--- src/rtl/lut_eval_pkg.sv ---
// Shared types and helpers for the programmable truth-table evaluator.
package lut_eval_pkg;

  // Controller states: idle (loads and single evaluations) or sweeping all inputs.
  typedef enum logic {
    IDLE  = 1'b0,
    SWEEP = 1'b1
  } state_t;

  // Largest supported number of function inputs (a 256-entry table).
  localparam int N_IN_MAX = 8;

  // Truth-table width for a given number of inputs: one bit per input vector.
  function automatic int tt_width(input int n_in);
    return 1 << n_in;
  endfunction

endpackage

--- src/rtl/tt_popcount.sv ---
// Combinational population count of a truth table, i.e. its minterm count.
module tt_popcount #(
  parameter  int TT_W  = 8,
  localparam int CNT_W = $clog2(TT_W) + 1
) (
  input  logic [TT_W-1:0]  tt,
  output logic [CNT_W-1:0] cnt
);

  // Sum every table bit; the width holds the all-ones case (count == TT_W).
  always_comb begin
    cnt = '0;
    for (int i = 0; i < TT_W; i++) begin
      cnt = cnt + CNT_W'(tt[i]);
    end
  end

endmodule

--- src/rtl/lut_sweep_eval.sv ---
// Run-time loadable N-input Boolean function: single evaluations on request,
// or an autonomous sweep of all 2^N inputs streamed through a valid/ready slot.
// N_IN is expected to lie in 1..N_IN_MAX.
module lut_sweep_eval
  import lut_eval_pkg::*;
#(
  parameter  int N_IN = 3,
  localparam int TT_W = tt_width(N_IN)
) (
  input  logic            clk,
  input  logic            rst,
  input  logic            cfg_valid,
  input  logic [TT_W-1:0] cfg_tt,
  output logic            cfg_ready,
  input  logic            eval_valid,
  input  logic [N_IN-1:0] eval_in,
  output logic            eval_ready,
  input  logic            sweep_start,
  output logic            out_valid,
  input  logic            out_ready,
  output logic [N_IN-1:0] out_in,
  output logic            out_f,
  output logic            out_last,
  output logic            busy,
  output logic            sweep_done,
  output logic [N_IN:0]   minterm_cnt
);

  localparam logic [N_IN-1:0] IDX_LAST = '1;

  state_t          state_q;
  state_t          state_d;
  logic [TT_W-1:0] tt;
  logic [N_IN-1:0] idx;
  logic [N_IN:0]   cfg_popcnt;
  logic            slot_free;
  logic            cfg_fire;
  logic            eval_fire;
  logic            sweep_go;
  logic            sweep_load;

  tt_popcount #(.TT_W(TT_W)) u_popcount (
    .tt  (cfg_tt),
    .cnt (cfg_popcnt)
  );

  // The single output register can take a new result when empty or being drained.
  assign slot_free = !out_valid || out_ready;

  // Next state, handshake readiness and the per-cycle action strobes.
  always_comb begin
    state_d    = state_q;
    cfg_ready  = 1'b0;
    eval_ready = 1'b0;
    busy       = 1'b0;
    sweep_go   = 1'b0;
    sweep_load = 1'b0;
    unique case (state_q)
      IDLE: begin
        cfg_ready  = 1'b1;
        eval_ready = slot_free;
        // A simultaneous table load takes priority and the start request is lost.
        sweep_go   = sweep_start && !cfg_valid;
        if (sweep_go) begin
          state_d = SWEEP;
        end
      end
      SWEEP: begin
        busy       = 1'b1;
        sweep_load = slot_free;
        if (sweep_load && (idx == IDX_LAST)) begin
          state_d = IDLE;
        end
      end
      default: state_d = IDLE;
    endcase
  end

  assign cfg_fire  = cfg_valid && cfg_ready;
  assign eval_fire = eval_valid && eval_ready;

  // State register.
  always_ff @(posedge clk) begin
    if (rst) begin
      state_q <= IDLE;
    end else begin
      state_q <= state_d;
    end
  end

  // Truth table and its minterm count; an eval in the same cycle still sees the old table.
  always_ff @(posedge clk) begin
    if (rst) begin
      tt          <= '0;
      minterm_cnt <= '0;
    end else if (cfg_fire) begin
      tt          <= cfg_tt;
      minterm_cnt <= cfg_popcnt;
    end
  end

  // Sweep index: restarts at zero on each sweep and advances once per emitted result.
  always_ff @(posedge clk) begin
    if (rst) begin
      idx <= '0;
    end else if (sweep_go) begin
      idx <= '0;
    end else if (sweep_load) begin
      idx <= idx + N_IN'(1);
    end
  end

  // Output slot: loaded by an eval or a sweep step, emptied when the consumer takes it.
  always_ff @(posedge clk) begin
    if (rst) begin
      out_valid <= 1'b0;
      out_in    <= '0;
      out_f     <= 1'b0;
      out_last  <= 1'b0;
    end else if (eval_fire) begin
      out_valid <= 1'b1;
      out_in    <= eval_in;
      out_f     <= tt[eval_in];
      out_last  <= 1'b0;
    end else if (sweep_load) begin
      out_valid <= 1'b1;
      out_in    <= idx;
      out_f     <= tt[idx];
      out_last  <= (idx == IDX_LAST);
    end else if (out_valid && out_ready) begin
      out_valid <= 1'b0;
    end
  end

  // One-cycle completion pulse once the final sweep entry has been consumed.
  always_ff @(posedge clk) begin
    if (rst) begin
      sweep_done <= 1'b0;
    end else begin
      sweep_done <= out_valid && out_ready && out_last;
    end
  end

endmodule

--- config.mk ---
export PLATFORM = ihp-sg13g2
export DESIGN_NAME = lut_sweep_eval
export DESIGN_NICKNAME = d
export VERILOG_FILES = /design/src/rtl/lut_eval_pkg.sv /design/src/rtl/tt_popcount.sv /design/src/rtl/lut_sweep_eval.sv
export SDC_FILE = /design/constraint.sdc
export NUM_CORES = 1
export LEC_CHECK = 0
export CAP_MARGIN = 5
export CORE_MARGIN = 24
export CORE_UTILIZATION = 58
export CTS_BUF_LIST = sg13g2_buf_8
export DETAILED_ROUTE_END_ITERATION = 8
export DONT_BUFFER_PORTS = 1
export GPL_ROUTABILITY_DRIVEN = 0
export HOLD_SLACK_MARGIN = 0.03
export PLACE_DENSITY = 0.87
export RECOVER_POWER = 25
export SYNTH_ARGS = -nofsm -noshare
export SYNTH_HDL_FRONTEND = slang
export SYNTH_SLANG_ARGS = --single-unit
--- constraint.sdc ---
create_clock -name clk -period 1.05 [get_ports clk]
set_input_delay 0.105 -clock clk [delete_from_list [all_inputs] [get_ports clk]]
set_output_delay 0.105 -clock clk [all_outputs]
set_load 0.01 [all_outputs]
==> impl_metrics.py, run 1 <==
metrics = {
    "synth": {
        "ys_ff_latch": 23,
        "ys_seq_area_share_pct": 41.8,
        "yosysWarningCount": 1,
        "synth_cells": 180,
        "syn_area_per_cell_um2": 15.0,
        "synth_top_flop_cell": "dfrbpq_1",
        "synthDistinctLibCells": 28,
        "synth_area_mm2": 0.00270,
    },
    "die": {
        "nWellTaps": 0,
        "dieHeight_um": 116,
        "fp.coreArea_mm2": 0.00438,
        "die-area_mm2": 0.0135,
        "io_pins": 31,
        "die_w_um": 116,
        "start_util_pct": 61.6,
        "rows": 17,
    },
    "job": {
        "max-cap-violations": 0,
    },
    "pwr": {
        "peakVddDrop_uv": 15000,
        "power.density_mw_per_mm2": 703,
        "p_leak_nw": 102,
    },
    "sta": {
        "hold_violations": 0,
        "final-setup-viol-count": 0,
        "relSlewSlack_pct": 92.9,
        "fin_crit_ns": 0.975,
        "slew_violations": 0,
        "finalClockSkew_ns": 0.00260,
        "grt_setup_unrepaired": "false",
        "fmax_mhz": 1030,
        "drv_fanout": 0,
        "min_period_over_period_pct": 92.8,
        "tightest_slew_ns": 0.178,
    },
    "setup_path": {
        "critPathLaunch": "state_q",
        "path_class": "reg2reg",
        "arrival_ns": 1.00,
        "worst_setup_path_end_kind": "flop",
        "rr_startpoint": "state_q",
        "worst_setup_path_start_kind": "flop",
        "cp_max_fo": 5,
        "required_ns": 1.08,
    },
    "clock_network": {
        "clk_pin_slew_worst_paths_ns": 0.03,
        "numCtsBuffers": 5,
        "clock-sinks": 23,
        "htreeDepth": 2,
        "cts_root_buf": "buf_8",
        "ctsLongestPathBuffers": 2,
        "clock_latency_ns": 0.14,
        "cts_tree": "built",
    },
    "global_route": {
        "grt_util_all_layers_pct": 5.34,
        "grt_max_degree": 15,
        "grt_overflow": 0,
        "grt_pass1_vias": 1274,
        "grt_pass1_wl_um": 8190,
        "antenna_found_initial": 0,
    },
    "routing": {
        "drtIter0Drc": 98,
        "drt-pass1-iter-count": 5,
        "num_vias": 1311,
        "viasPerCell": 6.15,
        "wl_um": 5110,
        "wl_per_cell_um": 24.0,
        "drc": 0,
        "drtAntennaViolNets": 0,
    },
    "layout": {
        "n_fill_cell": 220,
        "area_delta_synth_final_pct": 9.95,
        "diodes": 0,
        "layout-drive-gt1-share_pct": 2.82,
        "final_area_mm2": 0.00297,
        "stdcell_count": 213,
        "final_cell_mix": "nand2_1 (31), a21oi_1 (26), dfrbpq_1 (23), tiehi (23), nor2_1 (13)",
        "layout_commonest_cell": "nand2_1",
        "layout.nets": 231,
    },
    "placement": {
        "placed_area_mm2": 0.00279,
        "post-place-cells": 203,
        "dpl.hpwl_um": 4120,
        "numPortBuffers": 0,
    },
    "min_path": {
        "worstHoldPathType": "in2reg",
        "hp-start": "out_ready",
    },
    "run_status": {
        "outcome": "finished, final reports clean",
    },
}
## kinds of logic (layout without fill, tap and decap cells)
| family | Yosys count | after routing | synth area share [%] |
|---|---|---|---|
| flops | 23 | 23 | 41.8 |
| xor+xnor | 11 | 11 | 5.92 |
| mux | 5 | 5 | 4.84 |
| other cells | 1 | 23 | 0.269 |
| buf+inv | 21 | 32 | 7.53 |
| compound gates | 46 | 46 | 16.6 |
| simple gates | 73 | 73 | 23.1 |
## worst paths after layout
kind / to / slack [ns] / cells after the start
min reg2reg: tt[1] / 0.32 / 2
max reg2reg: minterm_cnt[1] / 0.08 / 5
max: minterm_cnt[1] / 0.08 / 5
min: sweep_done / 0.07 / 1
## state kept, by name, indices dropped and copies added (netlist names)
signal	count
state_q	1
out_in	3
out_valid	1
tt	8
out_f	1
out_last	1
sweep_done	1
minterm_cnt	4
idx	3
## power breakdown
group | switching (mW) | total [mW] | internal (mW)
sequential | 0.0323 | 1.28 | 1.25
combinational | 0.135 | 0.244 | 0.109
clock | 0.206 | 0.560 | 0.353
## worst max-delay path, stage by stage (launching register included)
cell and delay, ns:
dfrbpq_1 0.21, inv_1 0.09, nand2_1 0.14, nor2_1 0.15, and4_1 0.19, or4_1 0.09
## layer usage
layer | up-vias | routed length (µm) | GRT usage (%)
Metal3 | 41 | 1960 | 6.97
Metal4 | 0 | 191 | 0.137
Metal2 | 581 | 2970 | 15.3
Metal1 | 689 | - | -
Metal5 | - | 0 | 0
## final cells by class
class | count | area, µm² | area share [%]
Multi-Input combinational cell | 135 | 1360 | 45.9
Tie cell | 23 | 167 | 5.63
Clock buffer | 5 | 118 | 3.98
Inverter | 11 | 59.9 | 2.02
Sequential cell | 23 | 1130 | 38.0
Clock inverter | 1 | 5.44 | 0.183
Timing Repair Buffer | 15 | 129 | 4.34
## metrics by stage
stage | total power, mW | hold WS (ns) | TNS, ns | worst slack, ns | utilization (%)
3_5_place_dp | 1.52 | 0.172 | -0.00145 | -0.00145 | 63.8
4_1_cts | 2.09 | 0.0621 | 0 | 0.0638 | 67.4
2_1_floorplan | 1.49 | 0.208 | -0.0479 | -0.0474 | -
5_1_grt | 2.17 | 0.0630 | 0 | 0.000554 | 67.7
6_report | 2.08 | 0.0669 | 0 | 0.0751 | 67.7
3_3_place_gp | 1.51 | 0.168 | 0 | 0.0501 | 63.8
## Yosys cell counts (all sizes together), types with 3 or more instances
cell type  instances  area, µm²
a221oi             3       43.5
nand2b             3       27.2
nor2              13       94.3
inv               11       59.9
nor3               5       45.4
xnor2              9        131
mux2               3       54.4
nand3              6       54.4
and2               4       36.3
nand2             31        225
dfrbpq            23       1130
o21ai             10       90.7
buf               10        143
and4               3       43.5
a22oi              6       65.1
a21oi             26        236
## what timing repair did
| item | 4_1_cts | 5_1_grt |
|---|---|---|
| gates resized for setup | 0 | 1 |
| hold buffers | 2 | 0 |
| setup buffers | 0 | 0 |
| endpoints found under the setup margin | 0 | 3 |
| endpoints found under the hold margin | 14 | 0 |
Note: power is estimated with default switching activity, not from simulation.
==> run 2, diff against run 1 <==
--- a/config.mk
+++ b/config.mk
@@ -7,13 +7,13 @@
 export LEC_CHECK = 0
 export CAP_MARGIN = 5
 export CORE_MARGIN = 24
-export CORE_UTILIZATION = 58
+export CORE_UTILIZATION = 64
 export CTS_BUF_LIST = sg13g2_buf_8
 export DETAILED_ROUTE_END_ITERATION = 8
 export DONT_BUFFER_PORTS = 1
 export GPL_ROUTABILITY_DRIVEN = 0
 export HOLD_SLACK_MARGIN = 0.03
-export PLACE_DENSITY = 0.87
+export PLACE_DENSITY = 0.91
 export RECOVER_POWER = 25
 export SYNTH_ARGS = -nofsm -noshare
 export SYNTH_HDL_FRONTEND = slang
==> constraint.sdc (replaced) <==
create_clock -name clk -period 0.9 [get_ports clk]
set_input_delay 0.09 -clock clk [delete_from_list [all_inputs] [get_ports clk]]
set_output_delay 0.09 -clock clk [all_outputs]
set_load 0.01 [all_outputs]
==> run 2 against run 1 <==
Net effect:
- the run now ends with setup timing unresolved
- clock skew shrank 0.0015 ns
- die area fell by 5.6%
- register-to-register slack got worse by 0.08 ns
- final area up 7.4%
- critical path type is now in2reg
- largest cell class unchanged
==> impl_metrics.py, run 2 (synthesized netlist as in run 1, its figures left out) <==
metrics = {
    "run_status": {
        "outcome": "finished with violations",
        "violations": "setup timing",
    },
    "global_route": {
        "grt_overflow": 0,
        "grt_util_all_layers_pct": 6.16,
        "antenna_found_initial": 0,
        "grt_pass1_wl_um": 8480,
        "grt_pass1_vias": 1335,
        "grt_max_degree": 18,
    },
    "setup_path": {
        "path_class": "in2reg",
        "cpLargestDelayFamily": "compound AO/OA/AOI/OAI gates",
        "arrival_ns": 0.94,
        "path_cells": "xnor2_1, a221oi_1, or4_1, a22oi_1, a221oi_1, or4_1",
        "rr_worst_depth": 6,
        "cp_max_fo": 9,
        "r2r_slack_ns": 0,
        "worst_setup_path_start_kind": "input pin",
        "cp_slowest_cell": "or4_1",
        "rr_startpoint": "state_q",
        "slowest_delay_ns": 0.18,
        "timing.rr.end": "minterm_cnt[1]",
        "required_ns": 0.92,
        "crit_buf_inv": 0,
        "worst_setup_path_end_kind": "flop",
    },
    "min_path": {
        "holdPathStages": 1,
        "hp-start": "out_ready",
        "worstHoldPathType": "in2reg",
        "hold_end": "sweep_done",
    },
    "sta": {
        "slew_violations": 0,
        "whs_ns": 0.0551,
        "grt_setup_unrepaired": "true",
        "relSlewSlack_pct": 93.3,
        "final-setup-viol-count": 2,
        "finalClockSkew_ns": 0.00109,
        "drv_fanout": 0,
        "hold_violations": 0,
        "tightest_slew_ns": 0.169,
        "fin_ws_ns": -0.0227,
        "fmax_mhz": 1080,
        "min_period_over_period_pct": 103,
        "fin_crit_ns": 0.923,
    },
    "layout": {
        "largest_reg_flops": 8,
        "top_register": "tt",
        "layout_commonest_cell": "nand2_1",
        "final_cell_mix": "nand2_1 (29), a21oi_1 (23), tiehi (23), buf_1 (23), dfrbpq_1 (21)",
        "n_fill_cell": 142,
        "diodes": 0,
        "final_core_util_pct": 81.3,
        "multiInputGateArea_mm2": 0.00141,
        "layout.nets": 248,
        "layout-drive-gt1-share_pct": 11.3,
        "area_delta_synth_final_pct": 18.1,
        "biggestRegsByFlops": "tt: 8 flops, minterm_cnt: 4 flops",
        "regArea_mm2": 0.00113,
    },
    "die": {
        "io_pins": 31,
        "start_util_pct": 68.8,
        "die_w_um": 113,
        "fp.coreArea_mm2": 0.00392,
        "dieHeight_um": 113,
        "rows": 16,
        "nWellTaps": 0,
        "die-area_mm2": 0.0128,
    },
    "placement": {
        "dpl.hpwl_um": 4230,
        "dp_slack_ns": -0.155,
        "numPortBuffers": 0,
    },
    "routing": {
        "drc": 0,
        "num_vias": 1465,
        "drt-pass1-iter-count": 4,
        "wl_per_cell_um": 24.7,
        "drtAntennaViolNets": 0,
        "drtIter0Drc": 105,
        "viasPerCell": 6.37,
        "wl_um": 5680,
    },
    "clock_network": {
        "clock-sinks": 23,
        "htreeDepth": 2,
        "clock_latency_ns": 0.14,
        "cts_root_buf": "buf_8",
        "ctsLongestPathBuffers": 2,
        "numCtsBuffers": 5,
        "clk_pin_slew_worst_paths_ns": 0.03,
        "cts_tree": "built",
    },
    "pwr": {
        "power.density_mw_per_mm2": 786,
        "p_leak_nw": 68.9,
        "peakVddDrop_uv": 12000,
    },
    "job": {
        "max-cap-violations": 0,
    },
}
==> run 2: changes by cell type in the layout (fill, tap and decap cells not counted), moves of 3 or more <==
| cell | before | now |
|---|---|---|
| a21oi_1 | 26 | 23 |
| buf_1 | 12 | 23 |
| a21oi_2 | 0 | 3 |
| buf_2 | 1 | 5 |
==> run 2: worst max-delay path by stage <==
stage	from	end	depth (start not counted)
detailed placement	cfg_tt[4]	minterm_cnt[1]	6
global route	state_q	minterm_cnt[1]	6
CTS	cfg_tt[4]	minterm_cnt[1]	6
floorplan	cfg_tt[4]	minterm_cnt[1]	7
global placement	cfg_tt[4]	minterm_cnt[1]	6
finish	cfg_tt[2]	minterm_cnt[1]	6
==> run 2: stage by stage <==
stage / cells / area, µm² / total power, mW / setup TNS (ns)
2_1_floorplan: 202 / 2870 / 1.74 / -0.359
3_3_place_gp: 217 / 2910 / 1.78 / -0.199
3_5_place_dp: 217 / 2910 / 1.79 / -0.752
4_1_cts: 224 / 3060 / 2.47 / 0
5_1_grt: 230 / 3190 / 2.59 / -0.186
6_report: 230 / 3190 / 2.50 / -0.0293
==> run 2: power by group <==
| part | internal [mW] | total [mW] | switching [mW] |
|---|---|---|---|
| registers | 1.46 | 1.49 | 0.0363 |
| logic | 0.164 | 0.355 | 0.191 |
| clock network | 0.412 | 0.654 | 0.242 |
| total | 2.04 | 2.50 | 0.469 |
==> run 2: area by class of cell <==
type                            count  share of cell area (%)
Clock buffer                        5                    3.70
Multi-Input combinational cell    135                    44.2
Inverter                           11                    2.05
Tie cell                           23                    5.24
Sequential cell                    23                    35.5
Clock inverter                      1                   0.171
Timing Repair Buffer               32                    9.11
==> run 2: layer usage <==
metal	wire length, µm	GRT usage (%)	vias to the layer above	share of wire (%)
Metal1	-	-	724	-
Metal2	3050	17.5	660	54
Metal3	2140	8.02	81	38
Metal4	489	0.340	0	8.6
Metal5	0	0	-	0
==> run 2: repair_timing <==
item                                   4_1_cts  5_1_grt
pin swaps                                    0       10
resized for setup                            4       16
endpoints found under the hold margin       17        0
setup buffers                                0        4
setup endpoints to repair                   10       17
hold buffers                                 1        0
==> run 3, diff against run 2 <==
--- a/config.mk
+++ b/config.mk
@@ -6,14 +6,15 @@
 export NUM_CORES = 1
 export LEC_CHECK = 0
 export CAP_MARGIN = 5
+export CORE_ASPECT_RATIO = 1.4
 export CORE_MARGIN = 24
-export CORE_UTILIZATION = 64
+export CORE_UTILIZATION = 45
 export CTS_BUF_LIST = sg13g2_buf_8
 export DETAILED_ROUTE_END_ITERATION = 8
 export DONT_BUFFER_PORTS = 1
 export GPL_ROUTABILITY_DRIVEN = 0
 export HOLD_SLACK_MARGIN = 0.03
-export PLACE_DENSITY = 0.91
+export PLACE_DENSITY = 0.69
 export RECOVER_POWER = 25
 export SYNTH_ARGS = -nofsm -noshare
 export SYNTH_HDL_FRONTEND = slang
==> run 3 against run 2 <==
Net effect:
- the flow now finishes without violations
- first-iteration DRC count is 15% higher
- via count is 8.3% lower
- routed wire length is 7.4% lower
- clock skew hardly changed
- critical path depth is 1 higher
- count of clock-buffer cells in the layout stayed put
- critical path type unchanged
- critical endpoint unchanged
- largest cell class unchanged
==> impl_metrics.py, run 3 (synthesized netlist as in run 1, its figures left out) <==
metrics = {
    "run_status": {
        "outcome": "finished, final reports clean",
    },
    "pwr": {
        "p_leak_nw": 176,
        "peakVddDrop_uv": 7480,
        "finalPower_mw": 2.46,
        "power.density_mw_per_mm2": 795,
    },
    "job": {
        "max-cap-violations": 0,
    },
    "clock_network": {
        "cts_root_buf": "buf_8",
        "htreeDepth": 2,
        "clock_latency_ns": 0.14,
        "ctsLongestPathBuffers": 2,
        "cts_tree": "built",
        "clock-sinks": 23,
        "numCtsBuffers": 5,
        "clk_pin_slew_worst_paths_ns": 0.03,
    },
    "die": {
        "nWellTaps": 0,
        "die_w_um": 113,
        "start_util_pct": 47.5,
        "dieHeight_um": 140,
        "fp.coreArea_mm2": 0.00568,
        "rows": 23,
        "die-area_mm2": 0.0158,
        "io_pins": 31,
    },
    "sta": {
        "fmax_mhz": 1130,
        "fin_crit_ns": 0.882,
        "grt_setup_unrepaired": "true",
        "finalClockSkew_ns": 0.000686,
        "fin_ws_ns": 0.0177,
        "tns_ns": 0,
        "whs_ns": 0.00135,
        "min_period_over_period_pct": 98.0,
        "hold_violations": 0,
        "final-setup-viol-count": 0,
        "drv_fanout": 0,
        "relSlewSlack_pct": 93.1,
        "tightest_slew_ns": 0.173,
        "slew_violations": 0,
    },
    "global_route": {
        "grt-busiest-layer": "Metal2",
        "grt_util_all_layers_pct": 4.67,
        "metal4_usage_pct": 0,
        "grt_pass1_vias": 1250,
        "grt_use_metal2_pct": 13.8,
        "antenna_found_initial": 0,
        "grt_overflow": 0,
        "grt_util_metal3_pct": 5.76,
        "grt_pass1_wl_um": 7980,
        "grt_max_degree": 21,
    },
    "layout": {
        "layout.nets": 244,
        "final_core_util_pct": 54.5,
        "final_cell_mix": "nand2_1 (30), buf_1 (25), a21oi_1 (24)",
        "area_delta_synth_final_pct": 14.7,
        "biggestRegsByFlops": "tt: 8 flops, minterm_cnt: 4 flops",
        "top_register": "tt",
        "stdcell_count": 226,
        "layout-drive-gt1-share_pct": 7.52,
        "layout_commonest_cell": "nand2_1",
        "largest_reg_flops": 8,
        "final_area_mm2": 0.00310,
        "diodes": 0,
    },
    "routing": {
        "wl_metal4_um": 232,
        "metal3_wirelength_um": 1760,
        "drc": 0,
        "num_vias": 1344,
        "drtIter0Drc": 121,
        "drt-pass1-iter-count": 4,
        "viasPerCell": 5.95,
        "routedLengthmetal2_um": 3270,
        "wl_um": 5260,
        "wl_per_cell_um": 23.3,
        "drtAntennaViolNets": 0,
    },
    "setup_path": {
        "slowest_delay_ns": 0.21,
        "path_common_cell": "xnor2_1",
        "critPathLaunch": "cfg_tt[6]",
        "worst_setup_path_end_kind": "flop",
        "required_ns": 0.93,
        "path_class": "in2reg",
        "cp-endpoint": "minterm_cnt[1]",
        "r2r_slack_ns": 0.02,
        "timing.rr.end": "minterm_cnt[1]",
        "rr_startpoint": "state_q",
        "worst_setup_path_start_kind": "input pin",
        "cp_slowest_cell": "xor2_1",
        "cp_max_fo": 7,
        "rr_worst_depth": 5,
        "arrival_ns": 0.91,
        "path_cells": "xnor2_1, xnor2_1, xor2_1, buf_1, o21ai_1, a221oi_1, or4_1",
    },
    "placement": {
        "dpl.hpwl_um": 4290,
        "numPortBuffers": 0,
        "post-place-cells": 217,
        "placed_area_mm2": 0.00293,
        "dp_slack_ns": -0.124,
    },
    "min_path": {
        "holdPathStages": 1,
        "worstHoldPathType": "in2reg",
    },
}
[run 3: cell count changes in the layout (fill, tap and decap cells not counted), moves of 2 or more]
cell | previous run | this run
nor3_1 | 3 | 5
nor3_2 | 2 | 0
buf_2 | 5 | 1
buf_1 | 23 | 25
[run 3: repair_timing]
| item | CTS | global route |
|---|---|---|
| setup buffers | 0 | 3 |
| endpoints found under the hold margin | 17 | 17 |
| pin swaps | 0 | 5 |
| gates resized for setup | 1 | 7 |
| endpoints found under the setup margin | 2 | 18 |
[run 3: worst min path at each step]
stage,start,endpoint,slack [ns]
final,rst,out_last,0.001
after global routing,rst,tt[7],0.002
after CTS,rst,out_valid,-0.000005
after detailed placement,rst,out_valid,0.15
after global placement,rst,out_valid,0.15
after floorplan,out_ready,sweep_done,0.19
[run 3: cell type report]
class / count / area [µm²]
Fill cell: 316 / 2580
Multi-Input combinational cell: 135 / 1380
Sequential cell: 23 / 1130
Timing Repair Buffer: 28 / 229
Tie cell: 23 / 167
Clock buffer: 5 / 118
Inverter: 11 / 61.7
Clock inverter: 1 / 5.44
[run 3: report_power, final]
part           total, mW  internal [mW]  switching, mW
clock network      0.656          0.412          0.243
logic              0.311          0.147          0.164
registers           1.49           1.46         0.0361
total               2.46           2.02          0.443
[run 3: layer usage]
layer,part of all wire (%),vias up
Metal1,-,712
Metal2,62,593
Metal3,34,39
Metal4,4.4,0
Metal5,0,-
[run 3: worst max-delay path: cells and delay by family]
family / cells / cell delay [ns]
AO/OA/AOI/OAI: 2 / 0.16
XOR/XNOR: 3 / 0.43
buffers and inverters: 1 / 0.13
AND/OR/NAND/NOR: 1 / 0.10
